<file path="src/rtl/mem_arbiter_pkg.sv">
// Shared types for the IFU/LSU memory arbiter: FSM states, owner encoding and
// the round-robin pick used when both requesters compete for the memory port.
package mem_arbiter_pkg;

  typedef enum logic [1:0] {
    ARB_IDLE = 2'd0,
    ARB_REQ  = 2'd1,
    ARB_WAIT = 2'd2
  } arb_state_e;

  typedef enum logic {
    ARB_OWNER_IFU = 1'b0,
    ARB_OWNER_LSU = 1'b1
  } arb_owner_e;

  // Winner is only meaningful when at least one requester is valid.
  function automatic arb_owner_e rr_pick(input logic ifu_valid, input logic lsu_valid,
                                         input arb_owner_e last_owner);
    if (ifu_valid && lsu_valid) begin
      return (last_owner == ARB_OWNER_LSU) ? ARB_OWNER_IFU : ARB_OWNER_LSU;
    end
    return ifu_valid ? ARB_OWNER_IFU : ARB_OWNER_LSU;
  endfunction

endpackage

</file>
<file path="src/rtl/mem_arbiter_timer.sv">
// Response timeout counter: cleared on accept, counts while a transaction is
// outstanding and flags expiry. TIMEOUT_CYC=0 disables it.
module mem_arbiter_timer #(
  parameter int TIMEOUT_CYC = 256
) (
  input  logic clock,
  input  logic reset,
  input  logic clear,
  input  logic enable,
  output logic expired
);

  localparam int TW = (TIMEOUT_CYC > 0) ? $clog2(TIMEOUT_CYC + 1) : 1;
  localparam logic [TW-1:0] LIMIT = (TIMEOUT_CYC > 0) ? TW'(TIMEOUT_CYC - 1) : '0;
  localparam logic [TW-1:0] SAT   = (TIMEOUT_CYC > 0) ? TW'(TIMEOUT_CYC) : '0;

  logic [TW-1:0] count;

  // The accept cycle counts as the first elapsed cycle, hence the load of 1.
  always_ff @(posedge clock) begin
    if (reset) begin
      count <= '0;
    end else if (clear) begin
      count <= TW'(1);
    end else if (enable && (count != SAT)) begin
      count <= count + TW'(1);
    end
  end

  assign expired = (TIMEOUT_CYC != 0) && enable && (count >= LIMIT);

endmodule

</file>
<file path="src/rtl/mem_arbiter.sv">
// Shares one memory port between IFU fetches and LSU loads/stores, one
// transaction at a time, with round-robin ties and a hung-slave timeout.
module mem_arbiter
  import mem_arbiter_pkg::*;
#(
  parameter int ADDR_W      = 32,
  parameter int DATA_W      = 32,
  parameter int TIMEOUT_CYC = 256
) (
  input  logic                clock,
  input  logic                reset,
  input  logic                ifu_reqValid,
  output logic                ifu_reqReady,
  input  logic [ADDR_W-1:0]   ifu_addr,
  output logic                ifu_respValid,
  output logic [DATA_W-1:0]   ifu_rdata,
  input  logic                lsu_reqValid,
  output logic                lsu_reqReady,
  input  logic [ADDR_W-1:0]   lsu_addr,
  input  logic [DATA_W-1:0]   lsu_wdata,
  input  logic [DATA_W/8-1:0] lsu_wmask,
  output logic                lsu_respValid,
  output logic [DATA_W-1:0]   lsu_rdata,
  output logic                resp_err,
  output logic                mem_reqValid,
  input  logic                mem_reqReady,
  output logic [ADDR_W-1:0]   mem_addr,
  output logic [DATA_W-1:0]   mem_wdata,
  output logic [DATA_W/8-1:0] mem_wmask,
  input  logic                mem_respValid,
  input  logic [DATA_W-1:0]   mem_rdata,
  input  logic                mem_err
);

  arb_state_e state;
  arb_owner_e owner;
  arb_owner_e last_owner;
  arb_owner_e pick;
  logic       in_idle;
  logic       accept;
  logic       complete;
  logic       expired;
  logic       timeout;
  logic       resp_fire;
  logic [DATA_W-1:0] resp_data;

  // Outputs are gated with reset so a transaction in flight is dropped silently.
  assign pick         = rr_pick(ifu_reqValid, lsu_reqValid, last_owner);
  assign in_idle      = (state == ARB_IDLE) && !reset;
  assign ifu_reqReady = in_idle && ifu_reqValid && (pick == ARB_OWNER_IFU);
  assign lsu_reqReady = in_idle && lsu_reqValid && (pick == ARB_OWNER_LSU);
  assign accept       = ifu_reqReady || lsu_reqReady;

  assign complete  = (state == ARB_WAIT) && mem_respValid && !reset;
  assign timeout   = expired && !complete && !reset;
  assign resp_fire = complete || timeout;
  assign resp_data = complete ? mem_rdata : '0;

  assign ifu_respValid = resp_fire && (owner == ARB_OWNER_IFU);
  assign lsu_respValid = resp_fire && (owner == ARB_OWNER_LSU);
  assign ifu_rdata     = ifu_respValid ? resp_data : '0;
  assign lsu_rdata     = lsu_respValid ? resp_data : '0;
  assign resp_err      = complete ? mem_err : timeout;
  assign mem_reqValid  = (state == ARB_REQ) && !reset && !expired;

  mem_arbiter_timer #(
    .TIMEOUT_CYC(TIMEOUT_CYC)
  ) u_timer (
    .clock  (clock),
    .reset  (reset),
    .clear  (accept),
    .enable (state != ARB_IDLE),
    .expired(expired)
  );

  always_ff @(posedge clock) begin
    if (reset) begin
      state      <= ARB_IDLE;
      owner      <= ARB_OWNER_LSU;
      last_owner <= ARB_OWNER_LSU;
      mem_addr   <= '0;
      mem_wdata  <= '0;
      mem_wmask  <= '0;
    end else begin
      case (state)
        ARB_IDLE: begin
          if (accept) begin
            owner      <= pick;
            last_owner <= pick;
            state      <= ARB_REQ;
            if (pick == ARB_OWNER_IFU) begin
              mem_addr  <= ifu_addr;
              mem_wdata <= '0;
              mem_wmask <= '0;
            end else begin
              mem_addr  <= lsu_addr;
              mem_wdata <= lsu_wdata;
              mem_wmask <= lsu_wmask;
            end
          end
        end
        ARB_REQ: begin
          if (timeout) begin
            state <= ARB_IDLE;
          end else if (mem_reqReady) begin
            state <= ARB_WAIT;
          end
        end
        ARB_WAIT: begin
          if (resp_fire) begin
            state <= ARB_IDLE;
          end
        end
        default: state <= ARB_IDLE;
      endcase
    end
  end

endmodule

</file>
<file path="config.mk">
export PLATFORM = asap7
export DESIGN_NAME = mem_arbiter
export DESIGN_NICKNAME = d
export VERILOG_FILES = /design/src/rtl/mem_arbiter_pkg.sv /design/src/rtl/mem_arbiter_timer.sv /design/src/rtl/mem_arbiter.sv
export SDC_FILE = /design/constraint.sdc
export NUM_CORES = 1
export LEC_CHECK = 0
export ABC_AREA = 1
export BUFFER_PORTS_ARGS = -buffer_cell BUFx2_ASAP7_75t_R
export CAP_MARGIN = 20
export CORE_AREA = 0.5 0.5 12.9 13.1
export CORNER = WC
export DETAILED_ROUTE_END_ITERATION = 6
export DIE_AREA = 0 0 13.4 13.6
export GPL_TIMING_DRIVEN = 0
export HOLD_SLACK_MARGIN = 6.0
export PLACE_DENSITY = 0.9
export SLEW_MARGIN = 20
export SYNTH_ARGS = -nofsm -noshare
export SYNTH_HDL_FRONTEND = slang
export SYNTH_SLANG_ARGS = --single-unit
export TNS_END_PERCENT = 5
</file>
<file path="constraint.sdc">
# times in ps, capacitances in fF
create_clock -name clock -period 370 [get_ports clock]
set_clock_uncertainty 5 [all_clocks]
set_input_delay 74 -clock clock [delete_from_list [all_inputs] [get_ports clock]]
set_output_delay 74 -clock clock [all_outputs]
set_load 3 [all_outputs]
</file>
==> results of run 1 <==
==> per-stage QoR <==
stage	setup WS (ps)	utilization	instances	power [mW]	instance area (µm²)
5_1_grt	-151	0.666	951	0.545	102
3_3_place_gp	-75.7	0.591	910	0.381	90.4
6_report	-131	0.666	951	0.529	102
3_5_place_dp	-76.3	0.591	910	0.382	90.4
2_1_floorplan	-17.3	-	542	0.332	67.6
4_1_cts	-132	0.651	947	0.528	99.5
==> registers in the layout, indices dropped and copies added (netlist names) <==
name and flops:
last_owner 1, mem_addr 32, mem_wdata 32, mem_wmask 4, state 2, u_timer.count 9
==> power groups by stage <==
stage | clock, mW | sequential, mW | combinational (mW)
after floorplan | 0 | 0.239 | 0.0927
after global placement | 0 | 0.240 | 0.141
after detailed placement | 0 | 0.240 | 0.142
after CTS | 0.146 | 0.231 | 0.150
after global routing | 0.153 | 0.232 | 0.160
final | 0.144 | 0.231 | 0.153
==> worst register-to-register path: stages (launching register included) <==
cell	delay, ps
DFFHQNx1	103
BUFx3	43
NAND2x2	20
INVx3	15
NAND2x2	22
AOI21x1	24
BUFx6f	34
BUFx12f	29
BUFx6f	32
OA211x2	55
AOI211x1	25
==> kinds of logic after synthesis <==
group | count (synthesis) | synth area share
AO/OA/AOI/OAI | 123 | 0.255
buffers and inverters | 200 | 0.180
flip-flops | 80 | 0.369
AND/OR/NAND/NOR | 139 | 0.197
==> final cells by class <==
class | instances | area share
Timing Repair Buffer | 301 | 0.258
Sequential cell | 80 | 0.229
Inverter | 120 | 0.0534
Clock buffer | 11 | 0.0145
Multi-Input combinational cell | 262 | 0.331
Buffer | 80 | 0.0781
Tap cell | 92 | 0.0263
Clock inverter | 5 | 0.00930
==> path summary, 6_finish.rpt <==
| check | start | to | slack, ps |
|---|---|---|---|
| min | mem_reqReady | state[1] | 13 |
| min reg2reg | mem_addr[21] | mem_addr[21] | 80 |
| max | state[1] | lsu_rdata[2] | -131 |
| max reg2reg | state[0] | mem_addr[14] | -64 |
==> routing by layer <==
layer | wire [µm] | vias up
M2 | 608 | 3068
M1 | - | 2390
M6 | 0 | 0
M7 | 0 | -
M3 | 864 | 502
M5 | 102 | 0
M4 | 231 | 133
==> cells in the mapped netlist (3+ instances only) <==
master	number	area share
AND3x1	71	0.098
DFFHQNx1	80	0.37
NOR2x1	13	0.018
NAND2x1	41	0.057
BUFx3	9	0.012
INVx1	116	0.080
OA211x2	32	0.059
AO21x1	3	0.0042
AND2x2	6	0.0083
AOI211x1	32	0.089
BUFx2	70	0.081
AO32x1	36	0.066
OAI21x1	4	0.0074
OA21x2	3	0.0048
AOI21x1	12	0.022
==> repair_timing <==
| action | in CTS | in global routing |
|---|---|---|
| setup buffers | 18 | 3 |
| gates cloned | 3 | 1 |
| pin swaps | 5 | 4 |
| endpoints found under the setup margin | 150 | 150 |
| gates resized for setup | 159 | 34 |
==> out/qor.yml, run 1 <==
detailed_routing:
  wirelength_um: 1810
  via_per_inst: 6.41
  drc: 0
  drt-pass1-iter-count: 3
  post_drt_wl_per_cell_um: 1.90
  ant_nets: 0
  drtIter0Drc: 131
  num_vias: 6093
final_layout:
  syn_to_final_growth_pct: 61.2
  nFillCells: 690
  multi_input_area_um2: 33.7
  fin_nets: 993
  regArea_um2: 23.3
  layout_commonest_cell: "BUFx2"
  mostFrequentLayoutCells: "BUFx2, INVx1, DFFHQNx1, BUFx6f, AND3x4"
  drive_above_1_share: 0.582
  n_antenna_cell: 0
pwr:
  vdd_drop_max_mv: 2.09
  p_sw_frac: 0.312
  p_per_area_nw_per_um2: 5190
  p_clk_frac: 0.273
  sequentialPowerShare: 0.437
  internal_power_mw: 0.362
  leakage_nw: 1700
  combPwrFrac: 0.290
  net-switching-power_mw: 0.165
sta:
  slew_viol_final: 0
  setup-tns-final_ps: -12625
  period_minus_slack_ps: 501
  setup_slack_ps: -131
  hold_viol_final: 0
  rsz0062_at_grt: "yes"
  tightest_slew_ps: 89.7
  setup_viol: 150
  timing.fmax_mhz: 1990
  fin_crit_sh: 1.36
  hold_ws_ps: 13.0
  relSlewSlack: 0.720
place:
  hpwl_um: 1320
  numPortBuffers: 276
  routabilityCongestion: 0.596
clock_tree:
  clkTransAtPathRegs_ps: 40
  htree_levels: 3
  cts_max_path_buffers: 2
  clock_sinks: 80
  cts_made_buffers: 9
  cts-root-buf: "BUFx4"
  hold_buffers: 0
  clock_latency_ps: 95
  tritoncts: "built"
synth:
  ys.flop_type: "DFFHQNx1"
  ys_types: 25
  synth_area_per_cell_um2: 0.117
  synth-seq-cells: 80
  async_reset_ff_frac: 0
  ys_seq_area_frac: 0.369
  syn-num-nets: 681
  ys_warn_count: 1
  syn_inst: 542
  syn_area_um2: 63.2
outcome:
  outcome: "finished, violations left"
  violations: "setup timing"
setup_path:
  cpLargestDelayFamily: "buffers and inverters"
  critical_path_class: "register to output pin"
  path_max_fanout: 5
  cp.depth: 7
  cp-end-kind: "output pin"
  worst_path_largest_cell_delay_ps: 98
  crit_path_cell_trace: "INVx2, AND4x2, BUFx6f, BUFx12f, BUFx12f, AND3x4, BUFx6f"
  worst-r2r-cell-count: 10
  required_ps: 291
  path_buf_inv: 5
  crit_slowest_cell: "DFFHQNx1"
  worst_ep_arrival_time_ps: 422
  worstSetupStartpointType: "register"
floorplanning:
  die_w_um: 13.4
  die_h_um: 13.6
  core_area_um2: 153
  die_area_um2: 182
  start_util: 0.414
  ios: 277
  core.rowCount: 46
grt:
  use_m2: 0.229
  grtUsagem4: 0.0480
  grtUsageTotal: 0.115
  m3_usage: 0.238
  grt_pass1_wl_um: 2680
  grt-ovfl-total: 0
  grt_pass1_vias: 5668
  grt_max_degree: 16
  top_usage_layer: "M3"
min_path:
  whs_path_depth: 3
  hp-class: "primary input to register"
job:
  cap_violations: 0
No activity file was read; power rests on OpenSTA's default activity.
==> run 2: changes to the inputs <==
==> constraint.sdc (replaced) <==
# times in ps, capacitances in fF
create_clock -name clock -period 370 [get_ports clock]
set_clock_uncertainty 5 [all_clocks]
set_input_delay 0 -clock clock [delete_from_list [all_inputs] [get_ports clock]]
set_output_delay 0 -clock clock [all_outputs]
set_load 3 [all_outputs]
==> run 2 against run 1 <==
The run ends with hold timing, setup timing unresolved. Non-clock buffer count increased by 220. Worst setup slack improved by 74 ps. Combinational power increased by 23%. Worst hold slack got worse by 14 ps. Die area unchanged. Count of clock-buffer cells in the layout unchanged. Routed wire length increased by 24%.
==> out/qor.yml, run 2 (synthesized netlist as in run 1, its figures left out) <==
final_layout:
  layout_commonest_cell: "BUFx2"
  nFillCells: 636
  reg_top3: "mem_addr: 32 flops, mem_wdata: 32 flops, u_timer.count: 9 flops"
  mostFrequentLayoutCells: "BUFx2, INVx1, DFFHQNx1, AND3x1, BUFx3"
  fin_nets: 1213
  layout.cells.non_filler: 1171
  syn_to_final_growth_pct: 73.9
  n_antenna_cell: 0
  drive_above_1_share: 0.622
setup_path:
  critical_path_class: "register to register"
  worst_path_largest_cell_delay_ps: 93
  required_ps: 434
  crit_start: "state[1]"
  worstSetupStartpointType: "register"
  cp-end-kind: "register"
  crit_path_cell_trace: "BUFx3, NAND2x2, INVx3, NAND2x2, AOI21x1, BUFx6f, BUFx6f, BUFx12f, OA211x2, AOI211x1"
  timing.rr.start: "state[1]"
  path_max_fanout: 10
  crit_slowest_cell: "DFFHQNx1"
  worst_ep_arrival_time_ps: 491
detailed_routing:
  wirelength_um: 2240
  num_vias: 7277
  drtIter0Drc: 90
  drt-pass1-iter-count: 4
  drc: 0
  via_per_inst: 6.21
  ant_nets: 0
  post_drt_wl_per_cell_um: 1.91
sta:
  timing.fmax_mhz: 2340
  tightest_slew_ps: 92.7
  period_minus_slack_ps: 428
  relSlewSlack: 0.710
  fin_crit_sh: 1.16
  setup_slack_ps: -57.6
  hold_ws_ps: -0.880
  rsz0062_at_grt: "yes"
  slew_viol_final: 0
  hold_viol_final: 1
  setup_viol: 150
grt:
  grt_pass1_wl_um: 3180
  grt_pass1_vias: 7056
  grt-ovfl-total: 0
  grtUsageTotal: 0.138
  grt_max_degree: 17
clock_tree:
  tritoncts: "built"
  htree_levels: 3
  clock_sinks: 80
  cts_made_buffers: 9
  cts_max_path_buffers: 2
  clkTransAtPathRegs_ps: 44
  cts-root-buf: "BUFx4"
  clock_latency_ps: 94
floorplanning:
  core_area_um2: 153
  core.rowCount: 46
  ios: 277
  die_area_um2: 182
  start_util: 0.414
  die_h_um: 13.6
  die_w_um: 13.4
outcome:
  violations: "hold timing, setup timing"
  outcome: "finished, violations left"
pwr:
  vdd_drop_max_mv: 3.15
  leakage_nw: 1560
  p_sw_frac: 0.310
  net-switching-power_mw: 0.183
  p_per_area_nw_per_um2: 5360
  combPwrFrac: 0.319
  sequentialPowerShare: 0.394
  p_clk_frac: 0.288
  internal_power_mw: 0.405
place:
  dpl.cell_count: 910
  hpwl_um: 1260
  numPortBuffers: 276
  routabilityCongestion: 0.638
  pre_cts_slack_ps: -56.3
min_path:
  hp-class: "primary input to register"
  min-delay-start: "reset"
job:
  cap_violations: 0
run 2: changes by cell type in the layout (fill, tap and decap cells not counted), moves of 6 or more:
cell,previous run,this run
AND3x1,21,70
AND3x2,7,0
AND3x4,43,1
BUFx12f,10,4
BUFx2,286,525
BUFx3,26,52
BUFx6f,57,19
run 2: power by group through the flow:
stage / Clock (mW) / Sequential [mW] / Combinational (mW)
after floorplan: 0 / 0.239 / 0.0909
after global placement: 0 / 0.240 / 0.138
after detailed placement: 0 / 0.240 / 0.139
after CTS: 0.169 / 0.231 / 0.175
after global routing: 0.176 / 0.232 / 0.194
final: 0.169 / 0.232 / 0.188
run 2: worst max-delay path: cells and delay by family, from the launching register on:
kind | cells | cell delay, ps
compound gates | 3 | 109
buf+inv | 5 | 151
flops | 1 | 93
simple gates | 2 | 43
run 2: what timing repair did:
item / in CTS / in global routing
setup endpoints to repair: 150 / 150
gates cloned: 0 / 1
endpoints found under the hold margin: 75 / 27
setup buffers: 18 / 2
pin swaps: 8 / 6
resized for setup: 85 / 18
hold buffers: 190 / 34
run 2: layer usage:
metal  global-route usage  routed length [µm]
M2                  0.241                 661
M3                  0.320                1180
M4                 0.0502                 257
M5                 0.0515                 144
M6                      0                   0
M7                      0                   0
run 2: worst paths after layout:
path                  end  slack [ps]  cells past startpoint
max reg2reg  mem_addr[22]         -58                     10
min reg2reg   mem_addr[8]          80                      1
min              state[0]        -0.9                      5
max          mem_addr[22]         -58                     10
run 2: layout make-up:
cell class	count	area (µm²)	area share
inverter	120	5.47	0.0497
timing repair buffer	521	39.0	0.355
multi-input combinational	262	28.7	0.261
sequential	80	23.3	0.212
clock buffer	11	1.79	0.0163
buffer	80	7.73	0.0703
clock inverter	5	1.18	0.0107
tap	92	2.68	0.0244
run 2: through the flow:
stage          cell area (µm²)  total power [mW]  utilization  hold WS (ps)  setup TNS [ps]
6_report                   110             0.589        0.719        -0.880           -5625
5_1_grt                    110             0.602        0.719        -0.725           -7844
4_1_cts                    107             0.575        0.697         -37.0           -5984
3_5_place_dp              86.3             0.379        0.565          45.8           -4714
3_3_place_gp              86.3             0.378        0.565          45.0           -4639
2_1_floorplan             63.5             0.330            -          11.6            -869
==> run 3: changes to the inputs <==
CORE_AREA = 0.5 0.5 15.2 15.4   (was 0.5 0.5 12.9 13.1)
DIE_AREA = 0 0 15.7 15.9   (was 0 0 13.4 13.6)
PLACE_DENSITY = 0.71   (was 0.9)
==> run 3 against run 2 <==
The run ends with setup timing unresolved. Die area increased by 37%. Fmax shrank 0.52%. Cell count increased by 4.8%. Combinational power increased by 2%. Global-route usage down 4.3 points.
==> out/qor.yml, run 3 (synthesized netlist as in run 1, its figures left out) <==
clock_tree:
  clkTransAtPathRegs_ps: 41
  clock_latency_ps: 98
  tritoncts: "built"
  cts_max_path_buffers: 2
  clock_sinks: 80
  cts-root-buf: "BUFx4"
  cts_made_buffers: 9
  htree_levels: 3
outcome:
  violations: "setup timing"
  outcome: "finished, violations left"
final_layout:
  syn_to_final_growth_pct: 78.8
  reg_top3: "mem_addr: 32 flops, mem_wdata: 32 flops, u_timer.count: 9 flops"
  final_area_um2: 113
  nFillCells: 962
  fin_nets: 1251
  n_antenna_cell: 0
  layout_commonest_cell: "BUFx2"
  drive_above_1_share: 0.634
  mostFrequentLayoutCells: "BUFx2, INVx1, DFFHQNx1, AND3x1, BUFx3"
  finalCoreUtilization: 0.520
pwr:
  net-switching-power_mw: 0.183
  p_per_area_nw_per_um2: 5070
  leakage_nw: 1590
  combPwrFrac: 0.335
  p_clk_frac: 0.261
  internal_power_mw: 0.389
  vdd_drop_max_mv: 2.97
  p_sw_frac: 0.319
  sequentialPowerShare: 0.404
setup_path:
  cp-end-kind: "register"
  worst_ep_arrival_time_ps: 521
  rrSetupSlack_ps: -60
  worstSetupStartpointType: "register"
  timing.rr.start: "state[0]"
  path_max_fanout: 10
  reg2reg_to: "mem_wdata[23]"
  required_ps: 461
  worst-r2r-cell-count: 10
  crit_path_cell_trace: "BUFx3, NAND2x2, INVx3, NAND2x2, AOI21x1, BUFx6f, BUFx12f, BUFx2, AO32x1, BUFx2"
  worst_path_largest_cell_delay_ps: 100
  critical_path_class: "register to register"
  crit_slowest_cell: "DFFHQNx1"
grt:
  grt_pass1_wl_um: 3040
  grtUsageTotal: 0.0951
  grt_pass1_vias: 6607
  grt_max_degree: 17
  grt-ovfl-total: 0
sta:
  timing.fmax_mhz: 2330
  rsz0062_at_grt: "yes"
  slew_viol_final: 0
  setup_slack_ps: -59.9
  fin_crit_sh: 1.16
  relSlewSlack: 0.706
  setup-tns-final_ps: -6518
  period_minus_slack_ps: 430
  hold_viol_final: 0
  setup_viol: 149
  tightest_slew_ps: 94.0
detailed_routing:
  drc: 0
  drt-pass1-iter-count: 4
  via_per_inst: 5.87
  post_drt_wl_per_cell_um: 1.79
  num_vias: 7205
  wirelength_um: 2200
  ant_nets: 0
  drtIter0Drc: 119
job:
  cap_violations: 0
min_path:
  min-delay-start: "mem_respValid"
  worstHoldEndpoint: "state[1]"
  whs_path_depth: 7
  hp-class: "primary input to register"
place:
  routabilityCongestion: 0.554
  pre_cts_slack_ps: -58.2
  place_area_um2: 86.9
  numPortBuffers: 276
  hpwl_um: 1300
floorplanning:
  ios: 277
  die_w_um: 15.7
  core.rowCount: 55
  start_util: 0.291
  die_area_um2: 250
  core_area_um2: 217
  die_h_um: 15.9
-- run 3: cell count changes in the layout (fill, tap and decap cells not counted), moves of 2 or more --
cell and change:
BUFx6f -5, BUFx3 +12, BUFx2 +29, INVx6 +2, AND2x4 +2, AND2x2 -2
-- run 3: power groups by stage --
| stage | sequential [mW] | clock [mW] | combinational [mW] |
|---|---|---|---|
| detailed placement | 0.240 | 0 | 0.140 |
| global placement | 0.240 | 0 | 0.140 |
| floorplan | 0.239 | 0 | 0.0909 |
| finish | 0.231 | 0.150 | 0.192 |
| CTS | 0.231 | 0.151 | 0.176 |
| global route | 0.232 | 0.157 | 0.200 |
-- run 3: cell type report --
class / instances / area [µm²] / area share
Clock buffer: 10 / 1.36 / 0.0120
Clock inverter: 6 / 1.30 / 0.0115
Inverter: 120 / 5.48 / 0.0485
Sequential cell: 80 / 23.3 / 0.206
Timing Repair Buffer: 559 / 41.9 / 0.371
Multi-Input combinational cell: 262 / 28.8 / 0.255
Buffer: 80 / 7.67 / 0.0678
Tap cell: 110 / 3.21 / 0.0284
-- run 3: worst max-delay path, delay by kind of cell, from the launching register on --
family	cells	cell delay [ps]
buf+inv	6	200
flops	1	100
compound gates	2	82
simple gates	2	42
-- run 3: timing repair --
| action | in CTS | in global routing |
|---|---|---|
| setup buffers | 16 | 1 |
| resized for setup | 103 | 10 |
| hold buffers | 194 | 71 |
| endpoints found under the setup margin | 150 | 150 |
| cloned | 0 | 1 |
| pin swaps | 5 | 5 |
| hold endpoints to repair | 77 | 55 |
-- run 3: worst max-delay path by stage --
stage	startpoint	endpoint	slack (ps)
after CTS	state[0]	mem_addr[12]	-57
after global placement	state[0]	u_timer.count[2]	-55
after global routing	state[0]	mem_addr[9]	-81
after floorplan	state[0]	u_timer.count[2]	-17
final	state[0]	mem_wdata[23]	-60
after detailed placement	state[0]	u_timer.count[2]	-58
-- run 3: per-stage QoR --
step / power [mW] / instances / hold WS (ps)
final: 0.573 / 1227 / 10.4
after detailed placement: 0.380 / 928 / 44.1
after floorplan: 0.330 / 542 / 11.6
after CTS: 0.558 / 1154 / -42.9
after global routing: 0.589 / 1227 / 5.13
after global placement: 0.380 / 928 / 45.5
-- run 3: metal layers --
metal	vias up	wire, µm	GRT usage
M7	-	0	0
M6	0	0	0
M5	0	93	0.0268
M4	148	245	0.0376
M3	528	1150	0.207
M2	3623	705	0.189
M1	2906	-	-
